$ cat config.mk
export PLATFORM = ihp-sg13g2
export DESIGN_NAME = bcd_scan_counter
export DESIGN_NICKNAME = d
export VERILOG_FILES = /design/src/rtl/bcd_scan_counter.sv
export SDC_FILE = /design/constraint.sdc
export NUM_CORES = 1
export LEC_CHECK = 0
export ABC_AREA = 1
export BUFFER_PORTS_ARGS = -buffer_cell sg13g2_buf_4
export CELL_PAD_IN_SITES_DETAIL_PLACEMENT = 1
export CELL_PAD_IN_SITES_GLOBAL_PLACEMENT = 2
export CORE_MARGIN = 20
export CORE_UTILIZATION = 38
export CTS_BUF_LIST = sg13g2_buf_4
export DETAILED_ROUTE_END_ITERATION = 12
export MAX_ROUTING_LAYER = Metal4
export PLACE_DENSITY_LB_ADDON = 0.1
export SETUP_SLACK_MARGIN = 0.3
export SYNTH_ARGS = -nofsm -noshare
export SYNTH_HDL_FRONTEND = slang
export SYNTH_SLANG_ARGS = --single-unit
$ cat constraint.sdc
create_clock -name clk -period 1.84 [get_ports clk]
set_input_delay 0.092 -clock clk [delete_from_list [all_inputs] [get_ports clk]]
set_output_delay 0.092 -clock clk [all_outputs]
set_load 0.02 [all_outputs]
$ cat src/rtl/bcd_scan_counter.sv
// Four-digit cascaded BCD up/down counter with a time-multiplexed digit scan for a 7-segment display.
// Optional feature: define LEADING_ZERO_BLANK_EN to blank leading-zero digits during their scan slots.
module bcd_scan_counter #(
    parameter int CNT_DIV  = 50_000_000,
    parameter int SCAN_DIV = 50_000
) (
    input  logic        clk,
    input  logic        rst_n,
    input  logic        En,
    input  logic        Up,
    input  logic        Clr,
    input  logic        Load,
    input  logic [15:0] Load_val,
    output logic [15:0] Count,
    output logic        Carry,
    output logic [3:0]  BCD_num,
    output logic [3:0]  Dis_sel
);
    localparam int CW = (CNT_DIV  > 1) ? $clog2(CNT_DIV)  : 1;
    localparam int SW = (SCAN_DIV > 1) ? $clog2(SCAN_DIV) : 1;
    localparam logic [CW-1:0] CNT_MAX  = CW'(CNT_DIV - 1);
    localparam logic [SW-1:0] SCAN_MAX = SW'(SCAN_DIV - 1);

    logic [CW-1:0] cnt_pre_q, cnt_pre_d;
    logic [SW-1:0] scan_pre_q, scan_pre_d;
    logic [15:0]   count_q, count_d;
    logic          carry_q, carry_d;
    logic [1:0]    idx_q, idx_d;
    logic [3:0]    bcd_q, bcd_d;
    logic [3:0]    sel_q, sel_d;

    logic          tick;
    logic [4:0]    chain;
    logic [15:0]   step_val;
    logic [15:0]   load_clean;
    logic          blank;

    assign tick     = En && (cnt_pre_q == CNT_MAX);
    assign chain[0] = 1'b1;

    // Ripple carry/borrow: a digit moves only when every lower digit sits at its rollover value.
    generate
        for (genvar gi = 0; gi < 4; gi++) begin : g_digit
            logic [3:0] dig;
            logic [3:0] ld;
            logic       at_edge;
            assign dig     = count_q[gi*4 +: 4];
            assign ld      = Load_val[gi*4 +: 4];
            assign at_edge = Up ? (dig == 4'd9) : (dig == 4'd0);
            assign chain[gi+1] = chain[gi] & at_edge;
            assign step_val[gi*4 +: 4] = !chain[gi] ? dig :
                                         Up ? ((dig == 4'd9) ? 4'd0 : dig + 4'd1) :
                                              ((dig == 4'd0) ? 4'd9 : dig - 4'd1);
            assign load_clean[gi*4 +: 4] = (ld > 4'd9) ? 4'd0 : ld;
        end
    endgenerate

`ifdef LEADING_ZERO_BLANK_EN
    logic [3:0] lz;
    assign lz[3] = (count_q[15:12] == 4'd0);
    assign lz[2] = (count_q[11:8]  == 4'd0) && lz[3];
    assign lz[1] = (count_q[7:4]   == 4'd0) && lz[2];
    assign lz[0] = 1'b0;
    assign blank = lz[idx_d];
`else
    assign blank = 1'b0;
`endif

    always_comb begin
        cnt_pre_d = cnt_pre_q;
        count_d   = count_q;
        carry_d   = 1'b0;
        if (!En || tick) begin
            cnt_pre_d = '0;
        end else begin
            cnt_pre_d = cnt_pre_q + 1'b1;
        end
        if (Clr) begin
            count_d   = '0;
            cnt_pre_d = '0;
        end else if (Load) begin
            count_d   = load_clean;
            cnt_pre_d = '0;
        end else if (tick) begin
            count_d = step_val;
            carry_d = chain[4];
        end
    end

    // Scan runs regardless of En/Clr/Load; outputs follow the index chosen on this edge.
    always_comb begin
        scan_pre_d = scan_pre_q + 1'b1;
        idx_d      = idx_q;
        if (scan_pre_q == SCAN_MAX) begin
            scan_pre_d = '0;
            idx_d      = idx_q + 2'd1;
        end
        bcd_d = count_q[{idx_d, 2'b00} +: 4];
        sel_d = blank ? 4'b1111 : ~(4'b0001 << idx_d);
    end

    always_ff @(posedge clk or negedge rst_n) begin
        if (!rst_n) begin
            cnt_pre_q  <= '0;
            scan_pre_q <= '0;
            count_q    <= '0;
            carry_q    <= 1'b0;
            idx_q      <= 2'd0;
            bcd_q      <= 4'h0;
            sel_q      <= 4'b1110;
        end else begin
            cnt_pre_q  <= cnt_pre_d;
            scan_pre_q <= scan_pre_d;
            count_q    <= count_d;
            carry_q    <= carry_d;
            idx_q      <= idx_d;
            bcd_q      <= bcd_d;
            sel_q      <= sel_d;
        end
    end

    assign Count   = count_q;
    assign Carry   = carry_q;
    assign BCD_num = bcd_q;
    assign Dis_sel = sel_q;
endmodule

==> flow_summary.toml, run 1 <==
[run_status]
status = "finished with violations"
violations = "max-fanout violations"

[yosys]
synth.top_cell.area_share_pct = 51.03
synthesis.nets = 477
synth_warnings = 1
synth_seq_cells = 69
seq_area_frac_synth_pct = 51.03
synthMuxAreaShare_pct = 0.8217
synthTopCellsByArea = "dfrbpq_1 (51%), nor2_1 (7.5%), nand2_1 (6.5%)"
synth_compound_area_share_pct = 9.556
synth.distinct_cells = 26
synthSimpleGateAreaFrac_pct = 27.83
avgSynthCellArea_sq_um = 14.56
synth_comb_area_leader = "simple AND/OR/NAND/NOR gates"
synth_cells = 455
synth_top_area_cell = "dfrbpq_1"
synth_area_sq_um = 6624
synth_xor_area_share_pct = 3.944

[die]
dieArea_sq_um = 29590
ios = 47
die_y_microns = 172.0
n_tap_cell = 0
die_w_microns = 172.0
coreArea_sq_um = 16900
num_rows = 34
start_util_pct = 39.19

[placement]
placed_area_sq_um = 7495
hpwl_microns = 10720
gp_congestion = 0.6395
io_buffers = 46

[cells_and_area]
fin_util_pct = 51.49
num_antenna_cells = 0
drive_gt1_share_pct = 26.33
fin_area_sq_um = 8704
final_cell_mix = "buf_1 (77), inv_1 (76), dfrbpq_1 (63), buf_4 (63), nor2_1 (51)"
mostFrequentLayoutCell = "buf_1"
layout.nets = 632
fillers = 1199
area_growth_pct = 31.39

[detailed_routing]
via_per_inst = 5.601
remaining_drc_errors = 0
ant_nets = 0
wl_per_cell_microns = 24.01
wirelength_microns = 14860
vias = 3467
drt_first_iter_violations = 134
first_pass_iters = 4

[cts]
cts_root_buffer = "buf_4"
cts_tree = "done"
clk_latency_ns = 0.28
cts_buffers = 17
clockBufferDepth = 2
h-tree-depth = 4
clock_sinks = 69
clk_pin_slew_ns = 0.04

[timing]
rsz0062_at_grt = "true"
relSlewSlack_pct = 90.56
min_period_ns = 1.718
clock_skew_ns = 0.006822
fmax_ghz = 0.5822
finalSetupViolCount = 0
finalCritPeriodShare_pct = 93.35
drv_fanout = 1
hold_viol_final = 0
slew_violations = 0
tightest_slew_ns = 0.2367

[global_routing]
grt_pass1_wl_microns = 22900
grt_max_degree = 17
grt_pass1_vias = 3666
overflow = 0
grt_use_total_pct = 9.501
antenna_found_initial = 0

[setup_path]
path_common_cell = "nor3_2"
cp_data_arrival_time_ns = 1.87
cp_slowest_cell = "dfrbpq_2"
crit_type = "reg2reg"
worstPathMaxFanout = 4
cpPeakStageDelay_ns = 0.22
start_kind = "flop"
endpoint_kind = "flop"
required_ns = 1.99
cp_cell_sequence = "inv_8, nor3_2, buf_1, nand4_1, nor3_2, nand3_1, nor3_2, nand3_1, buf_2, nor3_2, buf_1, nor2_1, nor3_1"

[hold_path]
hold_class = "in2reg"

[power_and_ir_drop]
peakVddDrop_uv = 4347
p_per_area_nw_per_um2 = 363.0
p_leak_nw = 495.2

[flow_run]
drv_cap = 0
[cells in the mapped netlist, drive strengths merged]
| cell | number |
|---|---|
| o21ai | 38 |
| nand3b | 1 |
| nand4 | 10 |
| dfrbpq | 69 |
| xor2 | 5 |
| nor4 | 6 |
| and3 | 2 |
| inv | 74 |
| nor2b | 9 |
| nor3 | 38 |
| nand2 | 63 |
| nand2b | 7 |
| and2 | 2 |
| a22oi | 6 |
| a21oi | 23 |
| a221oi | 1 |
| nand3 | 12 |
| nor2 | 68 |
| buf | 5 |
| xnor2 | 13 |
| mux2 | 3 |
[metal layers]
metal	GRT usage, %	routed length (microns)	vias up
Metal2	17.89	8621	1567
Metal4	0.1870	320	0
Metal1	-	-	1851
Metal3	10.21	5919	49
Metal5	-	0	-
[final cells by class]
type / instances / area (sq um) / area share [%]
Sequential cell: 69 / 3391 / 38.96
Multi-Input combinational cell: 307 / 3074 / 35.31
Timing Repair Buffer: 141 / 1499 / 17.22
Inverter: 74 / 433.6 / 4.982
Clock buffer: 17 / 246.8 / 2.835
Clock inverter: 11 / 59.88 / 0.6879
[power breakdown]
group	internal, mW	switching [mW]	total, mW
Clock	0.354	0.362	0.716
Combinational	0.142	0.188	0.330
Sequential	2.07	0.0412	2.11
[through the flow]
| step | total power [mW] | instances | TNS, ns | hold WS, ns | setup slack [ns] |
|---|---|---|---|---|---|
| finish | 3.160 | 619 | 0 | 0.06657 | 0.1224 |
| global route | 3.288 | 619 | -0.03351 | 0.06506 | -0.01801 |
| CTS | 3.173 | 584 | 0 | 0.05764 | 0.1944 |
| detailed placement | 2.451 | 527 | 0 | 0.2605 | 0.04568 |
| global placement | 2.448 | 527 | 0 | 0.2555 | 0.1588 |
| floorplan | 2.285 | 455 | 0 | 0.1890 | 0.1516 |
[state kept, by name, indices dropped and copies added (netlist names)]
signal	flops
Carry	1
idx_q	2
cnt_pre_q	26
scan_pre_q	16
BCD_num	4
Count	16
Dis_sel	4
[cells by family (layout without fill, tap and decap cells)]
group                     Yosys count  in the layout
xor gates and xnor gates           18             18
muxes                               3              3
AOI/OAI and AO/OA                  68             68
DFF                                69             69
buffers and inverters              79            243
and+or+nand+nor                   218            218
[critical path: cells and delay by family (launching register included)]
family                 cells  cell delay, ns
DFF                        1            0.22
and+or+nand+nor            9            1.00
buffers and inverters      4            0.36
[repair_timing]
| item | 4_1_cts | 5_1_grt |
|---|---|---|
| hold endpoints to repair | 1 | 0 |
| hold buffers | 1 | 0 |
| setup endpoints to repair | 43 | 45 |
| setup buffers | 28 | 35 |
| pin swaps | 11 | 26 |
| resized for setup | 28 | 64 |
| cloned | 0 | 0 |
[path summary, 6_finish.rpt]
path | start | end | slack [ns] | cells past startpoint
max reg2reg | cnt_pre_q[2]$_DFF_PN0_ | cnt_pre_q[19]$_DFF_PN0_ | 0.12 | 13
max in group asynchronous | rst_n | Count[7]$_DFFE_PN0P_ | 0.94 | 4
max | cnt_pre_q[2]$_DFF_PN0_ | cnt_pre_q[19]$_DFF_PN0_ | 0.12 | 13
min in group asynchronous | rst_n | cnt_pre_q[13]$_DFF_PN0_ | 0.37 | 2
min reg2reg | scan_pre_q[0]$_DFF_PN0_ | scan_pre_q[0]$_DFF_PN0_ | 0.26 | 1
min | Load_val[15] | Count[13]$_DFFE_PN0P_ | 0.07 | 4
(Power assumes the default switching activity.)
==> inputs of run 2 (changes only) <==
--- a/config.mk
+++ b/config.mk
@@ -15,5 +15,5 @@
 export DETAILED_ROUTE_END_ITERATION = 12
 export MAX_ROUTING_LAYER = Metal4
-export PLACE_DENSITY_LB_ADDON = 0.1
+export PLACE_DENSITY = 0.82
 export SETUP_SLACK_MARGIN = 0.3
 export SYNTH_ARGS = -nofsm -noshare
==> constraint.sdc (replaced) <==
create_clock -name clk -period 1.84 [get_ports clk]
set_input_delay 0.184 -clock clk [delete_from_list [all_inputs] [get_ports clk]]
set_output_delay 0.184 -clock clk [all_outputs]
set_load 0.02 [all_outputs]
==> run 2 against run 1 <==
Net effect:
- utilization is 2.6 points lower
- die area did not move
- global-route usage shrank 0.36 points
- critical path depth up 4
- via count fell by 1.4%
- sequential power about the same
- non-clock buffer count decreased by 26
- the run still ends with max-fanout violations unresolved
- sequential share of layout area increased by 2.0 points
==> flow_summary.toml, run 2 (synthesized netlist as in run 1, its figures left out) <==
[run_status]
status = "finished with violations"
violations = "max-fanout violations"

[die]
n_tap_cell = 0
start_util_pct = 39.19
coreArea_sq_um = 16900
dieArea_sq_um = 29590
num_rows = 34
die_y_microns = 172.0
die_w_microns = 172.0
ios = 47

[setup_path]
required_ns = 2.00
cp_data_arrival_time_ns = 1.80
reg2reg_slack_ns = 0.20
endpoint_kind = "flop"
reg2reg_to = "cnt_pre_q[8]$_DFF_PN0_"
reg2reg_depth = 17
worstPathMaxFanout = 3
reg2reg_from = "cnt_pre_q[2]$_DFF_PN0_"
crit_path_start = "cnt_pre_q[2]$_DFF_PN0_"
crit_type = "reg2reg"
start_kind = "flop"
critPathCapture = "cnt_pre_q[8]$_DFF_PN0_"

[detailed_routing]
wl_per_cell_microns = 23.41
first_pass_iters = 4
drt_first_iter_violations = 104
via_per_inst = 5.725
ant_nets = 0
vias = 3418
remaining_drc_errors = 0
wirelength_microns = 13980

[placement]
gp_congestion = 0.6275
hpwl_microns = 10430
io_buffers = 46
dp_cells = 523

[hold_path]
hold_class = "in2async"

[timing]
clock_skew_ns = 0.007269
drv_fanout = 1
relSlewSlack_pct = 90.80
tightest_slew_ns = 0.2307
fmax_ghz = 0.6095
tns_ns = 0
hold_viol_final = 0
finalSetupViolCount = 0
finalCritPeriodShare_pct = 89.17
rsz0062_at_grt = "true"
slew_violations = 0
min_period_ns = 1.641

[global_routing]
overflow = 0
antenna_found_initial = 0
grt_pass1_wl_microns = 22350
grt_use_total_pct = 9.142
grt_max_degree = 17
grt_pass1_vias = 3626

[power_and_ir_drop]
pwr-share-comb_pct = 9.8
p_leak_nw = 518.8
p_per_area_nw_per_um2 = 382.4
seq_power_share_pct = 66.9
p_sw_share_pct = 18.90
p_switching_uw = 597.9
total_power_mw = 3.163
power.share.clock_pct = 23.3
internal-power_mw = 2.565
peakVddDrop_uv = 5548

[cells_and_area]
largest_register = "cnt_pre_q"
fillers = 1197
fin_util_pct = 48.94
area_growth_pct = 24.87
layout.nets = 606
layout.cells.non_filler = 597
drive_gt1_share_pct = 19.93
mostFrequentLayoutCell = "inv_1"
largest_reg_flops = 26
final_cell_mix = "inv_1 (85), buf_4 (65), dfrbpq_1 (64), buf_1 (63), nor2_1 (59)"
num_antenna_cells = 0

[flow_run]
drv_cap = 0

[cts]
clk_latency_ns = 0.29
h-tree-depth = 4
cts_root_buffer = "buf_4"
clk_pin_slew_ns = 0.05
cts_buffers = 17
clockBufferDepth = 2
clock_sinks = 69
cts_tree = "done"
## run 2: cell types whose count changed in the layout (fill, tap and decap cells not counted), sizes merged
cell	delta
buf	-25
dlygate4sd3	-1
inv	+4
## run 2: how the worst min path moves through the flow
stage / start / end / slack (ns) / cells after the start
final: rst_n / cnt_pre_q[24]$_DFF_PN0_ / 0.11 / 1
after global routing: rst_n / cnt_pre_q[25]$_DFF_PN0_ / 0.08 / 1
after CTS: rst_n / cnt_pre_q[25]$_DFF_PN0_ / 0.10 / 1
after detailed placement: cnt_pre_q[0]$_DFF_PN0_ / cnt_pre_q[0]$_DFF_PN0_ / 0.26 / 1
after global placement: scan_pre_q[0]$_DFF_PN0_ / scan_pre_q[0]$_DFF_PN0_ / 0.26 / 1
after floorplan: scan_pre_q[0]$_DFF_PN0_ / scan_pre_q[0]$_DFF_PN0_ / 0.25 / 1
## run 2: critical path, stage by stage (launching register included)
cell and delay, ns:
dfrbpq_2 0.22, inv_8 0.03, nor3_2 0.12, nand4_1 0.11, buf_2 0.12, buf_1 0.07, buf_1 0.08, buf_1 0.07
buf_1 0.07, buf_1 0.06, buf_1 0.06, buf_1 0.06, buf_1 0.07, buf_1 0.07, buf_1 0.09, nor2_1 0.09
nor2_1 0.05, nor3_1 0.09
## run 2: repair_timing
action / in CTS / in global routing
hold buffers: 0 / 0
pin swaps: 6 / 14
resized for setup: 8 / 32
setup buffers: 14 / 28
endpoints found under the setup margin: 39 / 42
cloned: 0 / 0
## run 2: power groups by stage
| stage | Combinational [mW] | Clock (mW) | Sequential, mW |
|---|---|---|---|
| after floorplan | 0.136 | 0 | 2.15 |
| after global placement | 0.300 | 0 | 2.14 |
| after detailed placement | 0.303 | 0 | 2.14 |
| after CTS | 0.307 | 0.760 | 2.12 |
| after global routing | 0.343 | 0.823 | 2.12 |
| final | 0.309 | 0.738 | 2.12 |
## run 2: area by class of cell
class                           instances  area [sq um]  area share (%)
Sequential cell                        69          3389           40.97
Multi-Input combinational cell        307          2928           35.40
Timing Repair Buffer                  115          1205           14.56
Inverter                               74         420.9           5.089
Clock buffer                           17         246.8           2.983
Clock inverter                         15         81.65          0.9871
## run 2: per-layer routing
| layer | share of wire [%] | global-route usage (%) | up-vias | wire (microns) |
|---|---|---|---|---|
| Metal5 | 0 | - | - | 0 |
| Metal3 | 41 | 10.15 | 29 | 5735 |
| Metal4 | 1.6 | 0.01558 | 0 | 228 |
| Metal1 | - | - | 1808 | - |
| Metal2 | 57 | 16.95 | 1581 | 8012 |
## run 2: metrics by stage
step,hold slack (ns),setup slack (ns),area (sq um)
after floorplan,0.2460,0.1516,6639
after global placement,0.2552,0.1762,7470
after detailed placement,0.2577,0.09493,7470
after CTS,0.1049,0.2304,7943
after global routing,0.08176,0.03871,8272
final,0.1113,0.1994,8272
==> inputs of run 3 (changes only) <==
SETUP_SLACK_MARGIN = not set   (was 0.3)
==> run 3 against run 2 <==
Net effect:
- the flow still finishes with violations (max-fanout violations)
- non-clock buffer count shrank 31
- die area unchanged
- global-route usage shrank 0.20 points
- flip-flop and latch count unchanged
- cell area decreased by 4.6%
- routed wire length is 4.0% lower
- final cell count fell by 5.9%
- first-iteration DRC count fell by 44%
- fmax fell by 3.0%
- power is 0.64% lower
- critical path type unchanged
- largest cell class unchanged
- largest power group unchanged
- highest routed layer unchanged
==> flow_summary.toml, run 3 (synthesized netlist as in run 1, its figures left out) <==
[setup_path]
reg2reg_from = "cnt_pre_q[0]$_DFF_PN0_"
cpPeakStageDelay_ns = 0.20
crit_type = "reg2reg"
required_ns = 2.01
cp_top_family = "simple AND/OR/NAND/NOR gates"
endpoint_kind = "flop"
start_kind = "flop"
critPathBufInv = 2
worstPathMaxFanout = 4
path_common_cell = "nor3_2"
cp_data_arrival_time_ns = 1.86
cp_slowest_cell = "dfrbpq_2"
cp_cell_sequence = "nand2_2, nor3_2, nand4_1, buf_2, nor3_2, nand3_1, nor3_2, nand3_1, buf_4, nor3_2, nand2_2, nand2b_2, nor2b_2"
crit_path_start = "cnt_pre_q[0]$_DFF_PN0_"

[die]
ios = 47
coreArea_sq_um = 16900
die_w_microns = 172.0
start_util_pct = 39.19
n_tap_cell = 0
dieArea_sq_um = 29590
num_rows = 34
die_y_microns = 172.0

[cells_and_area]
mostFrequentLayoutCell = "inv_1"
largest_register = "cnt_pre_q"
layout.nets = 575
area_growth_pct = 19.12
num_antenna_cells = 0
final_cell_mix = "inv_1 (84), dfrbpq_1 (68), nor2_1 (66), buf_4 (65), nand2_1 (58)"
drive_gt1_share_pct = 15.30
largest_reg_flops = 26
fillers = 1230

[power_and_ir_drop]
internal-power_mw = 2.554
p_switching_uw = 588.0
p_per_area_nw_per_um2 = 398.3
p_leak_nw = 542.9
pwr-share-comb_pct = 9.7
p_sw_share_pct = 18.71
power.share.clock_pct = 23.1
peakVddDrop_uv = 6192
seq_power_share_pct = 67.3

[cts]
cts_buffers = 17
ctsHoldBuffers = 0
clockBufferDepth = 2
cts_tree = "done"
clock_sinks = 69
cts_root_buffer = "buf_4"
clk_pin_slew_ns = 0.05
h-tree-depth = 4
clk_latency_ns = 0.28

[detailed_routing]
ant_nets = 0
metal2_length_microns = 7315
route.metal4.wl_microns = 232
vias = 3238
first_pass_iters = 4
wirelength_microns = 13420
remaining_drc_errors = 0
drt_first_iter_violations = 58
wl_per_cell_microns = 23.88
top_layer_used = "Metal4"
wl_metal3_microns = 5875
via_per_inst = 5.762

[timing]
clock_skew_ns = 0.008003
min_period_ns = 1.692
slew_violations = 0
hold_viol_final = 0
drv_fanout = 1
fin_hold_ws_ns = 0.1670
fmax_ghz = 0.5910
relSlewSlack_pct = 89.99
tightest_slew_ns = 0.2510
finalSetupViolCount = 0
finalCritPeriodShare_pct = 91.96
setup_slack_ns = 0.1479
tns_ns = 0
rsz0062_at_grt = "true"

[placement]
dp_slack_ns = 0.09324
hpwl_microns = 10680
io_buffers = 46
gp_congestion = 0.6589

[run_status]
status = "finished with violations"
violations = "max-fanout violations"

[flow_run]
drv_cap = 0

[global_routing]
overflow = 0
grt_pass1_vias = 3477
grt_max_degree = 17
antenna_found_initial = 0
grt_pass1_wl_microns = 21590
grt_use_total_pct = 8.944

[hold_path]
hold_class = "in2reg"
hp-start = "Load_val[12]"
run 3: changes by cell type in the layout (fill, tap and decap cells not counted), moves of 3 or more:
| cell | before | now |
|---|---|---|
| nor2_1 | 59 | 66 |
| dfrbpq_1 | 64 | 68 |
| inv_2 | 3 | 0 |
| nor2_2 | 9 | 2 |
| buf_1 | 63 | 34 |
| dfrbpq_2 | 5 | 1 |
| nand2_1 | 47 | 58 |
| nand2_2 | 16 | 5 |
run 3: final cells by class:
class | instances | area [sq um] | area share [%]
clock buffers | 17 | 246.8 | 3.127
multi-input cells | 307 | 2825 | 35.80
repair buffers | 84 | 961.6 | 12.19
inverters | 74 | 415.5 | 5.266
flip-flops and latches | 69 | 3382 | 42.86
clock inverters | 11 | 59.88 | 0.7588
run 3: worst register-to-register path, stage delays in order, from the launching register on:
cell and delay (ns):
dfrbpq_2 0.20, nand2_2 0.06, nor3_2 0.14, nand4_1 0.12, buf_2 0.12, nor3_2 0.09, nand3_1 0.15, nor3_2 0.13
nand3_1 0.09, buf_4 0.10, nor3_2 0.16, nand2_2 0.10, nand2b_2 0.03, nor2b_2 0.09
run 3: worst paths after layout:
kind                       cells after the start                       to  slack, ns
max                                           13  cnt_pre_q[22]$_DFF_PN0_       0.15
min                                            5    Count[12]$_DFFE_PN0P_       0.17
max reg2reg                                   13  cnt_pre_q[22]$_DFF_PN0_       0.15
min reg2reg                                    1  scan_pre_q[0]$_DFF_PN0_       0.27
max in group asynchronous                      4     Count[2]$_DFFE_PN0P_       1.17
min in group asynchronous                      2  scan_pre_q[9]$_DFF_PN0_       0.28
run 3: metrics by stage:
step | total power, mW | util, % | std cells | area, sq um
4_1_cts | 3.167 | 46.08 | 555 | 7789
6_report | 3.143 | 46.68 | 562 | 7891
2_1_floorplan | 2.284 | - | 455 | 6624
3_5_place_dp | 2.448 | 44.27 | 527 | 7483
5_1_grt | 3.265 | 46.68 | 562 | 7891
3_3_place_gp | 2.444 | 44.27 | 527 | 7483
run 3: routing by layer:
layer	up-vias	global-route usage [%]
Metal4	0	0
Metal5	-	-
Metal3	25	10.31
Metal2	1472	16.11
Metal1	1741	-
run 3: power groups by stage:
stage               clock, mW  combinational [mW]  sequential (mW)
floorplan                   0               0.136             2.15
global placement            0               0.302             2.14
detailed placement          0               0.306             2.14
CTS                     0.744               0.308             2.12
global route            0.808               0.337             2.12
finish                  0.725               0.304             2.11
run 3: timing repair:
item / in CTS / in global routing
setup endpoints to repair: 0 / 17
gates resized for setup: 0 / 9
endpoints found under the hold margin: 0 / 0
setup buffers: 0 / 7
